`src/rtl/hdmi_timing_ctrl.sv`:
```
// Raster timing generator for an HDMI/DVI pixel pipeline: pixel/line counters,
// data-enable, syncs, a one-cycle-early fetch request and frame bookkeeping.
module hdmi_timing_ctrl #(
  parameter int H_ACTIVE = 800,
  parameter int H_FP     = 40,
  parameter int H_SYNC   = 128,
  parameter int H_BP     = 88,
  parameter int V_ACTIVE = 600,
  parameter int V_FP     = 1,
  parameter int V_SYNC   = 4,
  parameter int V_BP     = 23,
  parameter bit SYNC_POL = 1'b1
) (
  input  logic        pixclk,
  input  logic        reset,
  input  logic        enable,
  output logic [10:0] hcount,
  output logic [9:0]  vcount,
  output logic        de,
  output logic        hsync,
  output logic        vsync,
  output logic        pix_req,
  output logic        frame_start,
  output logic [7:0]  frame_cnt
);

  localparam int H_TOTAL = H_ACTIVE + H_FP + H_SYNC + H_BP;
  localparam int V_TOTAL = V_ACTIVE + V_FP + V_SYNC + V_BP;

  localparam logic [10:0] H_LAST     = 11'(H_TOTAL - 1);
  localparam logic [10:0] H_FP_BEGIN = 11'(H_ACTIVE);
  localparam logic [10:0] H_SY_BEGIN = 11'(H_ACTIVE + H_FP);
  localparam logic [10:0] H_BP_BEGIN = 11'(H_ACTIVE + H_FP + H_SYNC);
  localparam logic [9:0]  V_LAST     = 10'(V_TOTAL - 1);
  localparam logic [9:0]  V_FP_BEGIN = 10'(V_ACTIVE);
  localparam logic [9:0]  V_SY_BEGIN = 10'(V_ACTIVE + V_FP);
  localparam logic [9:0]  V_BP_BEGIN = 10'(V_ACTIVE + V_FP + V_SYNC);

  typedef enum logic [1:0] {ST_IDLE, ST_RUN, ST_DRAIN} run_state_e;
  typedef enum logic [1:0] {PH_ACT, PH_FRONT, PH_SYNC, PH_BACK} phase_e;

  // Horizontal sub-state for a given column.
  function automatic phase_e h_phase_of(input logic [10:0] h);
    phase_e ph;
    if (h < H_FP_BEGIN) begin
      ph = PH_ACT;
    end else if (h < H_SY_BEGIN) begin
      ph = PH_FRONT;
    end else if (h < H_BP_BEGIN) begin
      ph = PH_SYNC;
    end else begin
      ph = PH_BACK;
    end
    return ph;
  endfunction

  // Vertical sub-state for a given line.
  function automatic phase_e v_phase_of(input logic [9:0] v);
    phase_e ph;
    if (v < V_FP_BEGIN) begin
      ph = PH_ACT;
    end else if (v < V_SY_BEGIN) begin
      ph = PH_FRONT;
    end else if (v < V_BP_BEGIN) begin
      ph = PH_SYNC;
    end else begin
      ph = PH_BACK;
    end
    return ph;
  endfunction

  run_state_e  state_q, state_d;
  logic [10:0] hcount_q, hcount_d;
  logic [9:0]  vcount_q, vcount_d;
  logic        de_q, de_d;
  logic        hsync_q, hsync_d;
  logic        vsync_q, vsync_d;
  logic        frame_start_q, frame_start_d;
  logic [7:0]  frame_cnt_q, frame_cnt_d;
  logic        run_d;
  logic        h_end_s, v_end_s, frame_end_s;
  phase_e      h_phase_d, v_phase_d;

  assign h_end_s     = (hcount_q == H_LAST);
  assign v_end_s     = (vcount_q == V_LAST);
  assign frame_end_s = h_end_s && v_end_s;

  // Next run state and counters; a frame only ends early through reset.
  always_comb begin
    state_d       = state_q;
    hcount_d      = hcount_q;
    vcount_d      = vcount_q;
    frame_start_d = 1'b0;
    frame_cnt_d   = frame_cnt_q;
    case (state_q)
      ST_IDLE: begin
        hcount_d = 11'd0;
        vcount_d = 10'd0;
        if (enable) begin
          state_d       = ST_RUN;
          frame_start_d = 1'b1;
          frame_cnt_d   = frame_cnt_q + 8'd1;
        end else begin
          state_d = ST_IDLE;
        end
      end
      ST_RUN, ST_DRAIN: begin
        if (frame_end_s && !enable) begin
          state_d  = ST_IDLE;
          hcount_d = 11'd0;
          vcount_d = 10'd0;
        end else begin
          state_d = enable ? ST_RUN : ST_DRAIN;
          if (h_end_s) begin
            hcount_d = 11'd0;
            vcount_d = v_end_s ? 10'd0 : vcount_q + 10'd1;
          end else begin
            hcount_d = hcount_q + 11'd1;
            vcount_d = vcount_q;
          end
          if (frame_end_s) begin
            frame_start_d = 1'b1;
            frame_cnt_d   = frame_cnt_q + 8'd1;
          end else begin
            frame_start_d = 1'b0;
          end
        end
      end
      default: begin
        state_d  = ST_IDLE;
        hcount_d = 11'd0;
        vcount_d = 10'd0;
      end
    endcase
  end

  // Video qualifiers are decoded from the next position so they register alongside it.
  always_comb begin
    run_d     = (state_d != ST_IDLE);
    h_phase_d = h_phase_of(hcount_d);
    v_phase_d = v_phase_of(vcount_d);
    de_d      = run_d && (h_phase_d == PH_ACT) && (v_phase_d == PH_ACT);
    if (run_d && (h_phase_d == PH_SYNC)) begin
      hsync_d = SYNC_POL;
    end else begin
      hsync_d = !SYNC_POL;
    end
    if (run_d && (v_phase_d == PH_SYNC)) begin
      vsync_d = SYNC_POL;
    end else begin
      vsync_d = !SYNC_POL;
    end
  end

  // Fetch request is the next-cycle data-enable, held low while in reset.
  assign pix_req = de_d && reset;

  // Timing state registers.
  always_ff @(posedge pixclk or negedge reset) begin
    if (!reset) begin
      state_q       <= ST_IDLE;
      hcount_q      <= 11'd0;
      vcount_q      <= 10'd0;
      de_q          <= 1'b0;
      hsync_q       <= !SYNC_POL;
      vsync_q       <= !SYNC_POL;
      frame_start_q <= 1'b0;
      frame_cnt_q   <= 8'd0;
    end else begin
      state_q       <= state_d;
      hcount_q      <= hcount_d;
      vcount_q      <= vcount_d;
      de_q          <= de_d;
      hsync_q       <= hsync_d;
      vsync_q       <= vsync_d;
      frame_start_q <= frame_start_d;
      frame_cnt_q   <= frame_cnt_d;
    end
  end

  assign hcount      = hcount_q;
  assign vcount      = vcount_q;
  assign de          = de_q;
  assign hsync       = hsync_q;
  assign vsync       = vsync_q;
  assign frame_start = frame_start_q;
  assign frame_cnt   = frame_cnt_q;

endmodule
```
`config.mk`:
```
export PLATFORM = ihp-sg13g2
export DESIGN_NAME = hdmi_timing_ctrl
export DESIGN_NICKNAME = d
export VERILOG_FILES = /design/src/rtl/hdmi_timing_ctrl.sv
export SDC_FILE = /design/constraint.sdc
export NUM_CORES = 1
export LEC_CHECK = 0
export BUFFER_PORTS_ARGS = -buffer_cell sg13g2_buf_1
export CELL_PAD_IN_SITES_DETAIL_PLACEMENT = 0
export CELL_PAD_IN_SITES_GLOBAL_PLACEMENT = 2
export CORE_MARGIN = 17
export CORE_UTILIZATION = 41
export CTS_BUF_LIST = sg13g2_buf_8
export CTS_CLUSTER_DIAMETER = 120
export DETAILED_ROUTE_END_ITERATION = 16
export GPL_TIMING_DRIVEN = 0
export PLACE_DENSITY = 0.94
export SYNTH_ARGS = -nofsm -noshare
export SYNTH_HDL_FRONTEND = slang
export SYNTH_SLANG_ARGS = --single-unit
```
`constraint.sdc`:
```
create_clock -name pixclk -period 2.3 [get_ports pixclk]
set_clock_uncertainty 0.1 [all_clocks]
set_input_delay 0.345 -clock pixclk [delete_from_list [all_inputs] [get_ports pixclk]]
set_output_delay 0.345 -clock pixclk [all_outputs]
set_load 0.005 [all_outputs]
```
==> impl_metrics.yaml, run 1 <==
timing:
  finalSetupTns_ps: 0
  worst_slew_pin_slew_ps: 296
  fmax_ghz: 0.465
  slew_headroom: 0.882
  slew_viol_final: 0
  setup_violations: 0
  drv_fanout: 0
  hold_viol_final: 0
  post-route-min-period_ps: 2150
  rsz0062_at_grt: "false"
  fin_crit_sh: 0.935
die:
  die_area_um2: 15200
  taps: 0
  die_h_um: 123
  ios: 37
  initial_core_util: 0.424
  coreArea_um2: 7720
  rows: 23
  fp.dieW_um: 123
synthesis:
  synth_top_cell_by_area: "dfrbpq_1"
  syn_area_um2: 3280
  synth_top_area_share: 0.523
  syn_area_per_cell_um2: 17.3
  ys_top_cells_by_area: "dfrbpq_1 (52%), xnor2_1 (8.4%), nor2_1 (5.3%)"
  yosys_warnings: 1
  synth_sequential_area_ratio: 0.523
  synth_cells: 189
  synth.distinct_cells: 30
  ys_ff_latch: 35
  synthesis.nets: 192
clocking:
  clkTransAtPathRegs_ps: 30
  clockBufferDepth: 2
  cts_tree: "built"
  cts_buffers: 9
  h-tree-depth: 3
  cts_sinks: 35
  root_buffer: "buf_8"
  hold_buffers: 0
  worstSkewPairLatency_ps: 170
route:
  wire_per_inst_um: 23.5
  drtPass1Iterations: 4
  avgViaCountPerCell: 5.84
  ant_nets: 0
  wl_mm: 5.93
  drtIter0Drc: 57
  drc_errors: 0
  num_vias: 1471
setup_path:
  crit_path_top_delay_cell: "nor4_2"
  cpPeakStageDelay_ps: 250
  crit_required_ps: 1860
  arrival_ps: 1710
  crit_family: "simple AND/OR/NAND/NOR gates"
  critPathBufInv: 2
  start_kind: "flip-flop"
  critPathKind: "reg -> out"
  end_kind: "output pin"
  cp_cell_sequence: "nor4_2, nand4_1, buf_4, nor3_1, mux2_1, a221oi_1, nor4_1, buf_1"
  worst-path-max-fanout: 8
grt:
  first_global_vias: 1550
  grtUsageTotal: 0.0572
  grt_overflow: 0
  grt_max_degree: 9
  grt_pass1_wl_mm: 9.69
  antenna_found_initial: 0
final_layout:
  stdcell_count: 252
  seqCellArea_um2: 1720
  final_layout_size_suffix_gt1_frac: 0.0635
  multi_input_comb_area_um2: 1450
  fill_cells: 470
  antenna_cells: 0
  syn2layout_area_growth_pct: 18.3
  finalNetCount: 252
  fin_util: 0.502
power:
  peakVddDrop_uv: 3620
  power_density_nw_per_um2: 394
  leakage_nw: 252
place:
  portBuffers: 36
  hpwl_mm: 4.60
  gp_congestion: 0.471
  dp.cells: 236
run_status:
  outcome: "finished clean"
flow_run:
  drv_cap: 0
worst_hold_path:
  hold_class: "reg -> reg"
-- cells by family (layout without fill, tap and decap cells) --
family | count (synthesis) | after routing | share of synthesized area
flops | 35 | 35 | 0.523
buf+inv | 18 | 81 | 0.0354
xor+xnor | 24 | 24 | 0.106
compound gates | 22 | 22 | 0.0758
simple gates | 89 | 89 | 0.254
mux | 1 | 1 | 0.00554
-- power breakdown --
part	total, W	switching [W]	internal [W]
clock network	0.000465	0.000171	0.000293
registers	0.000947	0.0000399	0.000907
logic	0.000117	0.0000606	0.0000562
-- sequential cells by signal, summed over array words and instances (netlist names) --
name / flops
hcount: 11
vcount: 10
frame_cnt: 8
state_q: 2
de: 1
frame_start: 1
hsync: 1
vsync: 1
-- worst paths after layout --
path | depth (start not counted) | slack [ps] | start | to
max | 8 | 150 | hcount[7] | pix_req
min reg2reg | 1 | 190 | frame_cnt[5] | frame_cnt[5]
max reg2reg | 8 | 480 | hcount[7] | frame_cnt[7]
min in group asynchronous | 2 | 410 | reset | vsync
min | 1 | 190 | frame_cnt[5] | frame_cnt[5]
max in group asynchronous | 3 | 1400 | reset | hcount[0]
-- metal layers --
metal | global-route usage | wire, um | share of wire
Metal3 | 0.0898 | 2590 | 0.44
Metal2 | 0.146 | 3290 | 0.56
Metal5 | 0 | 14 | 0.0024
Metal4 | 0 | 36 | 0.0061
-- placed cells by master, fill, tap and decap left out, types with 2 or more instances in the layout --
master	count
nor4_2	2
nor3_1	6
nand3_1	7
xor2_1	5
nor2_1	24
nand2b_1	3
buf_1	52
a21oi_1	8
o21ai_1	3
xnor2_1	19
buf_8	9
inv_1	18
dfrbpq_1	34
nor4_1	3
nand2_1	16
nand4_1	8
a221oi_1	5
and2_1	6
a21o_1	4
and4_1	5
nand3b_1	3
-- what timing repair did --
action                                  CTS  global route
gates resized for setup                   0             2
endpoints found under the setup margin    0             1
setup buffers                             0             2
hold endpoints to repair                  0             0
-- through the flow --
stage	power (W)	instance area (um2)	hold WS [ps]	setup WS (ps)
2_1_floorplan	0.00101	3280	168	561
3_3_place_gp	0.00107	3540	168	317
3_5_place_dp	0.00108	3620	183	308
4_1_cts	0.00154	3860	191	118
5_1_grt	0.00159	3880	200	1.16
6_report	0.00153	3880	187	150
-- area by class of cell --
cell class	count	share of cell area
buffer	5	0.0117
clock buffer	9	0.0547
clock inverter	5	0.00702
inverter	13	0.0182
multi-input combinational	136	0.374
sequential	35	0.443
timing repair buffer	49	0.0917
-- worst reg2reg max path, delay by kind of cell, from the launching register on --
family	cells	stage delay, ps
xor+xnor	1	120
flops	1	220
simple gates	4	840
buf+inv	2	290
compound gates	1	110
-- cell usage after synthesis --
master	number
nand2_1	16
a21o_1	4
or4_1	1
nand4_1	8
a21oi_2	1
buf_1	3
nand3b_1	3
dfrbpq_1	35
xor2_1	5
xnor2_1	19
nor4_1	3
inv_1	13
and4_1	5
a221oi_1	5
nor4_2	2
buf_2	1
and2_1	6
nor2b_1	2
nand2b_1	3
o21ai_1	3
a22oi_1	1
or2_1	1
nand3_1	7
buf_4	1
and3_1	1
a21oi_1	8
nor2_1	24
nor3_1	6
mux2_1	1
or3_1	1
Power figures use the tool's default switching activity.
==> inputs of run 2 (changes only) <==
==> config.mk (replaced) <==
export PLATFORM = ihp-sg13g2
export DESIGN_NAME = hdmi_timing_ctrl
export DESIGN_NICKNAME = d
export VERILOG_FILES = /design/src/rtl/hdmi_timing_ctrl.sv
export SDC_FILE = /design/constraint.sdc
export NUM_CORES = 1
export LEC_CHECK = 0
export CELL_PAD_IN_SITES_DETAIL_PLACEMENT = 0
export CELL_PAD_IN_SITES_GLOBAL_PLACEMENT = 2
export CORE_MARGIN = 17
export CORE_UTILIZATION = 45
export CTS_BUF_LIST = sg13g2_buf_8
export CTS_CLUSTER_DIAMETER = 120
export DETAILED_ROUTE_END_ITERATION = 16
export DONT_BUFFER_PORTS = 1
export GPL_TIMING_DRIVEN = 0
export PLACE_DENSITY = 0.93
export SETUP_SLACK_MARGIN = 0.02
export SYNTH_ARGS = -nofsm -noshare
export SYNTH_HDL_FRONTEND = slang
export SYNTH_SLANG_ARGS = --single-unit
==> run 2 against run 1 <==
Clock-buffer cell count unchanged. Combinational power decreased by 35%. Final cell count decreased by 17%. Global-route usage increased by 0.34 points. Critical endpoint unchanged.
==> impl_metrics.yaml, run 2 (synthesis results as in run 1) <==
run_status:
  outcome: "finished clean"
power:
  peakVddDrop_uv: 2600
  power_density_nw_per_um2: 417
  leakage_nw: 231
  totalPowerFinal_w: 0.00150
final_layout:
  finalNetCount: 209
  final_layout_size_suffix_gt1_frac: 0.0957
  final_common_cell: "dfrbpq_1"
  fin_util: 0.507
  fill_cells: 413
  largest_register_ffs: 11
  syn2layout_area_growth_pct: 9.41
  final_cell_mix: "dfrbpq_1 (32), nor2_1 (24), xnor2_1 (19)"
  antenna_cells: 0
place:
  gp_congestion: 0.487
  preCtsSetupSlack_ps: 287
  portBuffers: 0
  hpwl_mm: 4.39
setup_path:
  critPathKind: "reg -> out"
  cp_cell_sequence: "and4_1, buf_2, nand4_1, buf_4, nor4_2, nand3_1, a221oi_1, buf_2, nor4_2"
  crit_path_top_delay_cell: "dfrbpq_1"
  end_kind: "output pin"
  crit_required_ps: 1860
  critPathBufInv: 3
  cpPeakStageDelay_ps: 230
  worst-path-max-fanout: 7
  arrival_ps: 1670
  start_kind: "flip-flop"
  crit_family: "simple AND/OR/NAND/NOR gates"
clocking:
  h-tree-depth: 3
  clkTransAtPathRegs_ps: 30
  clockBufferDepth: 2
  cts_buffers: 9
  worstSkewPairLatency_ps: 170
  cts_tree: "built"
  root_buffer: "buf_8"
  cts_sinks: 35
die:
  coreArea_um2: 7070
  ios: 37
  die_h_um: 119
  taps: 0
  initial_core_util: 0.464
  die_area_um2: 14200
  fp.dieW_um: 119
  rows: 22
timing:
  worst_slew_pin_slew_ps: 273
  rsz0062_at_grt: "false"
  worst_slack_ps: 189
  finalSetupTns_ps: 0
  setup_violations: 0
  hold_viol_final: 0
  fin_worst_hold_slack_ps: 133
  fmax_ghz: 0.474
  slew_viol_final: 0
  post-route-min-period_ps: 2110
  slew_headroom: 0.891
  fin_crit_sh: 0.918
  drv_fanout: 0
grt:
  grt_pass1_wl_mm: 9.31
  grtUsageTotal: 0.0607
  grt_overflow: 0
  antenna_found_initial: 0
  grt_max_degree: 37
  first_global_vias: 1386
route:
  drtPass1Iterations: 4
  drc_errors: 0
  ant_nets: 0
  avgViaCountPerCell: 6.67
  wl_mm: 5.89
  wire_per_inst_um: 28.2
  num_vias: 1394
  drtIter0Drc: 105
flow_run:
  drv_cap: 0
worst_hold_path:
  hold_class: "in -> reg"
## run 2: cell types whose count changed in the layout (fill, tap and decap cells not counted), sizes merged
cell  change
buf      -43
## run 2: worst paths after layout
path,from,cells after the start,to,slack (ps)
max,hcount[2],9,pix_req,190
min,enable,1,state_q[1],130
max reg2reg,hcount[2],9,frame_cnt[7],470
min reg2reg,frame_cnt[7],1,frame_cnt[7],200
max in group asynchronous,reset,0,frame_cnt[0],1900
min in group asynchronous,reset,0,hcount[7],170
## run 2: power by group
group          total [W]  switching (W)  internal, W
sequential      0.000958      0.0000489     0.000909
clock           0.000461       0.000168     0.000293
combinational  0.0000761      0.0000382    0.0000378
## run 2: final cells by class
class,instances,area (um2),share of cell area
Buffer,5,45.4,0.0127
Clock buffer,9,212,0.0592
Clock inverter,5,27.2,0.00759
Inverter,13,70.8,0.0197
Multi-Input combinational cell,136,1460,0.408
Sequential cell,35,1720,0.480
Timing Repair Buffer,6,45.4,0.0127
## run 2: per-stage QoR
step                      cell area, um2  std cells
after CTS                           3540        206
after detailed placement            3300        192
after global routing                3590        209
final                               3590        209
after floorplan                     3280        189
after global placement              3280        189
## run 2: timing repair
| item | in CTS | in global routing |
|---|---|---|
| resized for setup | 0 | 5 |
| hold buffers | 0 | 0 |
| setup buffers | 0 | 3 |
| setup endpoints to repair | 0 | 1 |
## run 2: metal layers
metal / global-route usage / routed length [um] / up-vias
Metal1: - / - / 721
Metal2: 0.160 / 3120 / 633
Metal3: 0.0908 / 2550 / 38
Metal4: 0 / 208 / 2
Metal5: 0 / 10 / -
==> inputs of run 3 (changes only) <==
--- a/config.mk
+++ b/config.mk
@@ -5,16 +5,17 @@
 export SDC_FILE = /design/constraint.sdc
 export NUM_CORES = 1
 export LEC_CHECK = 0
+export ABC_AREA = 1
 export CELL_PAD_IN_SITES_DETAIL_PLACEMENT = 0
 export CELL_PAD_IN_SITES_GLOBAL_PLACEMENT = 2
 export CORE_MARGIN = 17
-export CORE_UTILIZATION = 45
+export CORE_UTILIZATION = 44
 export CTS_BUF_LIST = sg13g2_buf_8
 export CTS_CLUSTER_DIAMETER = 120
 export DETAILED_ROUTE_END_ITERATION = 16
 export DONT_BUFFER_PORTS = 1
 export GPL_TIMING_DRIVEN = 0
-export PLACE_DENSITY = 0.93
+export PLACE_DENSITY = 0.94
 export SETUP_SLACK_MARGIN = 0.02
 export SYNTH_ARGS = -nofsm -noshare
 export SYNTH_HDL_FRONTEND = slang
==> run 3 against run 2 <==
Core utilization up 1.2 points. Global-route usage down 0.33 points. Design area down 5.7%. Sequential power about the same. Via count down 9.0%. Flip-flop and latch count unchanged. Fmax down 2.1%. Critical path type unchanged. Highest routed layer is now Metal4.
==> impl_metrics.yaml, run 3 <==
synthesis:
  synth_top_cell_by_area: "dfrbpq_1"
  synth.area.mux_share: 0
  synth_most_common_cell: "dfrbpq_1"
  yosys_warnings: 1
  ys_ff_latch: 35
  ys_top_cells_by_area: "dfrbpq_1 (57%), nor2_1 (6.7%), inv_1 (5.2%)"
  synth_sequential_area_ratio: 0.569
  syn_area_um2: 3010
  synth-compound-area-share: 0.0343
  synth-simple-area-share: 0.291
  synthXorXnorAreaFrac: 0.0433
  syn_area_per_cell_um2: 16.0
  synth.distinct_cells: 20
  synth_common_cells: "dfrbpq_1 (35), inv_1 (29), nor2_1 (28)"
  synth_top_area_share: 0.569
  synthesis.nets: 191
  ys.flop_type: "dfrbpq_1"
  synth_cells: 188
  synth_comb_area_leader: "simple AND/OR/NAND/NOR gates"
route:
  avgViaCountPerCell: 5.90
  wl_metal2_mm: 2.80
  wire_per_inst_um: 24.1
  num_vias: 1268
  wl_metal3_mm: 2.30
  ant_nets: 0
  drc_errors: 0
  drtPass1Iterations: 4
  wl_mm: 5.19
  routed-wl-metal4_um: 79
  drtIter0Drc: 70
grt:
  grt_overflow: 0
  antenna_found_initial: 0
  first_global_vias: 1328
  grt_pass1_wl_mm: 8.52
  grt_max_degree: 37
  grtUsageTotal: 0.0574
setup_path:
  crit_path_top_delay_cell: "dfrbpq_2"
  end_kind: "output pin"
  r2r_slack_ps: 320
  rr_endpoint: "frame_cnt[7]"
  cpPeakStageDelay_ps: 210
  critPathKind: "reg -> out"
  r2r_cells: 18
  worst-path-max-fanout: 4
  timing.rr.start: "hcount[0]"
  crit_required_ps: 1860
  start_kind: "flip-flop"
  arrival_ps: 1710
  cp_cell_sequence: "nand2_2, nor2b_2, nand3_1, buf_2, nor3_2, nand4_1, buf_2, nor3_2, buf_1, nand4_1, nand3_1, nor2_1, nor2b_1, nand2_2, nor2b_2"
clocking:
  hold_buffers: 0
  clockBufferDepth: 2
  cts_sinks: 35
  root_buffer: "buf_8"
  clkTransAtPathRegs_ps: 30
  worstSkewPairLatency_ps: 170
  cts_tree: "built"
  h-tree-depth: 3
  cts_buffers: 9
power:
  power_density_nw_per_um2: 453
  p_sw_w: 0.000271
  p_int_w: 0.00126
  leakage_nw: 212
  switching_share: 0.177
  seqPwrFrac: 0.626
  power.share.clock: 0.303
  peakVddDrop_uv: 2820
  totalPowerFinal_w: 0.00153
  combPwrFrac: 0.070
timing:
  fin_crit_sh: 0.937
  drv_fanout: 0
  setup_violations: 0
  slew_viol_final: 0
  slew_headroom: 0.925
  post-route-min-period_ps: 2160
  fin_worst_hold_slack_ps: 131
  worst_slack_ps: 145
  fmax_ghz: 0.464
  hold_viol_final: 0
  rsz0062_at_grt: "true"
  worst_slew_pin_slew_ps: 189
run_status:
  outcome: "finished clean"
die:
  fp.dieW_um: 117
  die_area_um2: 13600
  initial_core_util: 0.463
  taps: 0
  coreArea_um2: 6520
  die_h_um: 117
  rows: 21
  ios: 37
worst_hold_path:
  worst_hold_path.num_cells: 1
  holdCritStartpoint: "enable"
  hold_class: "in -> reg"
  min_to: "state_q[1]"
place:
  preCtsSetupSlack_ps: 32.0
  dp.cells: 189
  portBuffers: 0
  gp_congestion: 0.479
  hpwl_mm: 3.75
final_layout:
  final_layout_size_suffix_gt1_frac: 0.163
  finalNetCount: 215
  antenna_cells: 0
  final_cell_mix: "inv_1 (34), dfrbpq_1 (32), nor2_1 (27)"
  fin_util: 0.519
  syn2layout_area_growth_pct: 12.2
  stdcell_count: 215
  largest_register_ffs: 11
  final_common_cell: "inv_1"
flow_run:
  drv_cap: 0
run 3: power groups by stage:
stage / registers, W / clock network (W) / logic (W)
floorplan: 0.000950 / 0 / 0.0000846
global placement: 0.000964 / 0 / 0.000101
detailed placement: 0.000967 / 0 / 0.000105
CTS: 0.000962 / 0.000474 / 0.000106
global route: 0.000969 / 0.000499 / 0.000123
finish: 0.000960 / 0.000464 / 0.000108
run 3: through the flow:
| stage | TNS [ps] | cell area, um2 |
|---|---|---|
| after detailed placement | 0 | 3020 |
| final | 0 | 3380 |
| after global placement | 0 | 3010 |
| after CTS | 0 | 3340 |
| after floorplan | 0 | 3010 |
| after global routing | -84.9 | 3380 |
run 3: worst max-delay path by stage:
stage | cells after the start | slack [ps] | end | from
finish | 15 | 140 | pix_req | hcount[0]
global route | 15 | -80 | pix_req | hcount[0]
CTS | 15 | 30 | pix_req | hcount[2]
detailed placement | 13 | 30 | pix_req | hcount[0]
global placement | 13 | 60 | pix_req | hcount[0]
floorplan | 13 | 390 | pix_req | hcount[0]
run 3: worst max-delay path, delay by kind of cell (launching register included):
kind | cells | cell delay [ps]
and+or+nand+nor | 12 | 990
buffers and inverters | 3 | 340
DFF | 1 | 210
run 3: per-layer routing:
| metal | vias to the layer above | GRT usage | part of all wire |
|---|---|---|---|
| Metal1 | 672 | - | - |
| Metal2 | 579 | 0.152 | 0.54 |
| Metal3 | 17 | 0.0860 | 0.44 |
| Metal4 | 0 | 0 | 0.015 |
| Metal5 | - | 0 | 0 |
run 3: kinds of logic (layout without fill, tap and decap cells):
logic type / Yosys count / after routing
AND/OR/NAND/NOR: 101 / 101
flip-flops: 35 / 35
buffers and inverters: 32 / 59
AO/OA/AOI/OAI: 11 / 11
XOR/XNOR: 9 / 9
run 3: area by class of cell:
type	count	area, um2
Fill cell	371	3130
Timing Repair Buffer	13	98.0
Clock buffer	9	212
Multi-Input combinational cell	121	1140
Clock inverter	5	27.2
Inverter	31	180
Buffer	1	7.26
Sequential cell	35	1720
run 3: what timing repair did:
item,in CTS,in global routing
setup buffers,9,3
setup endpoints to repair,1,1
resized for setup,3,7
pin swaps,3,5
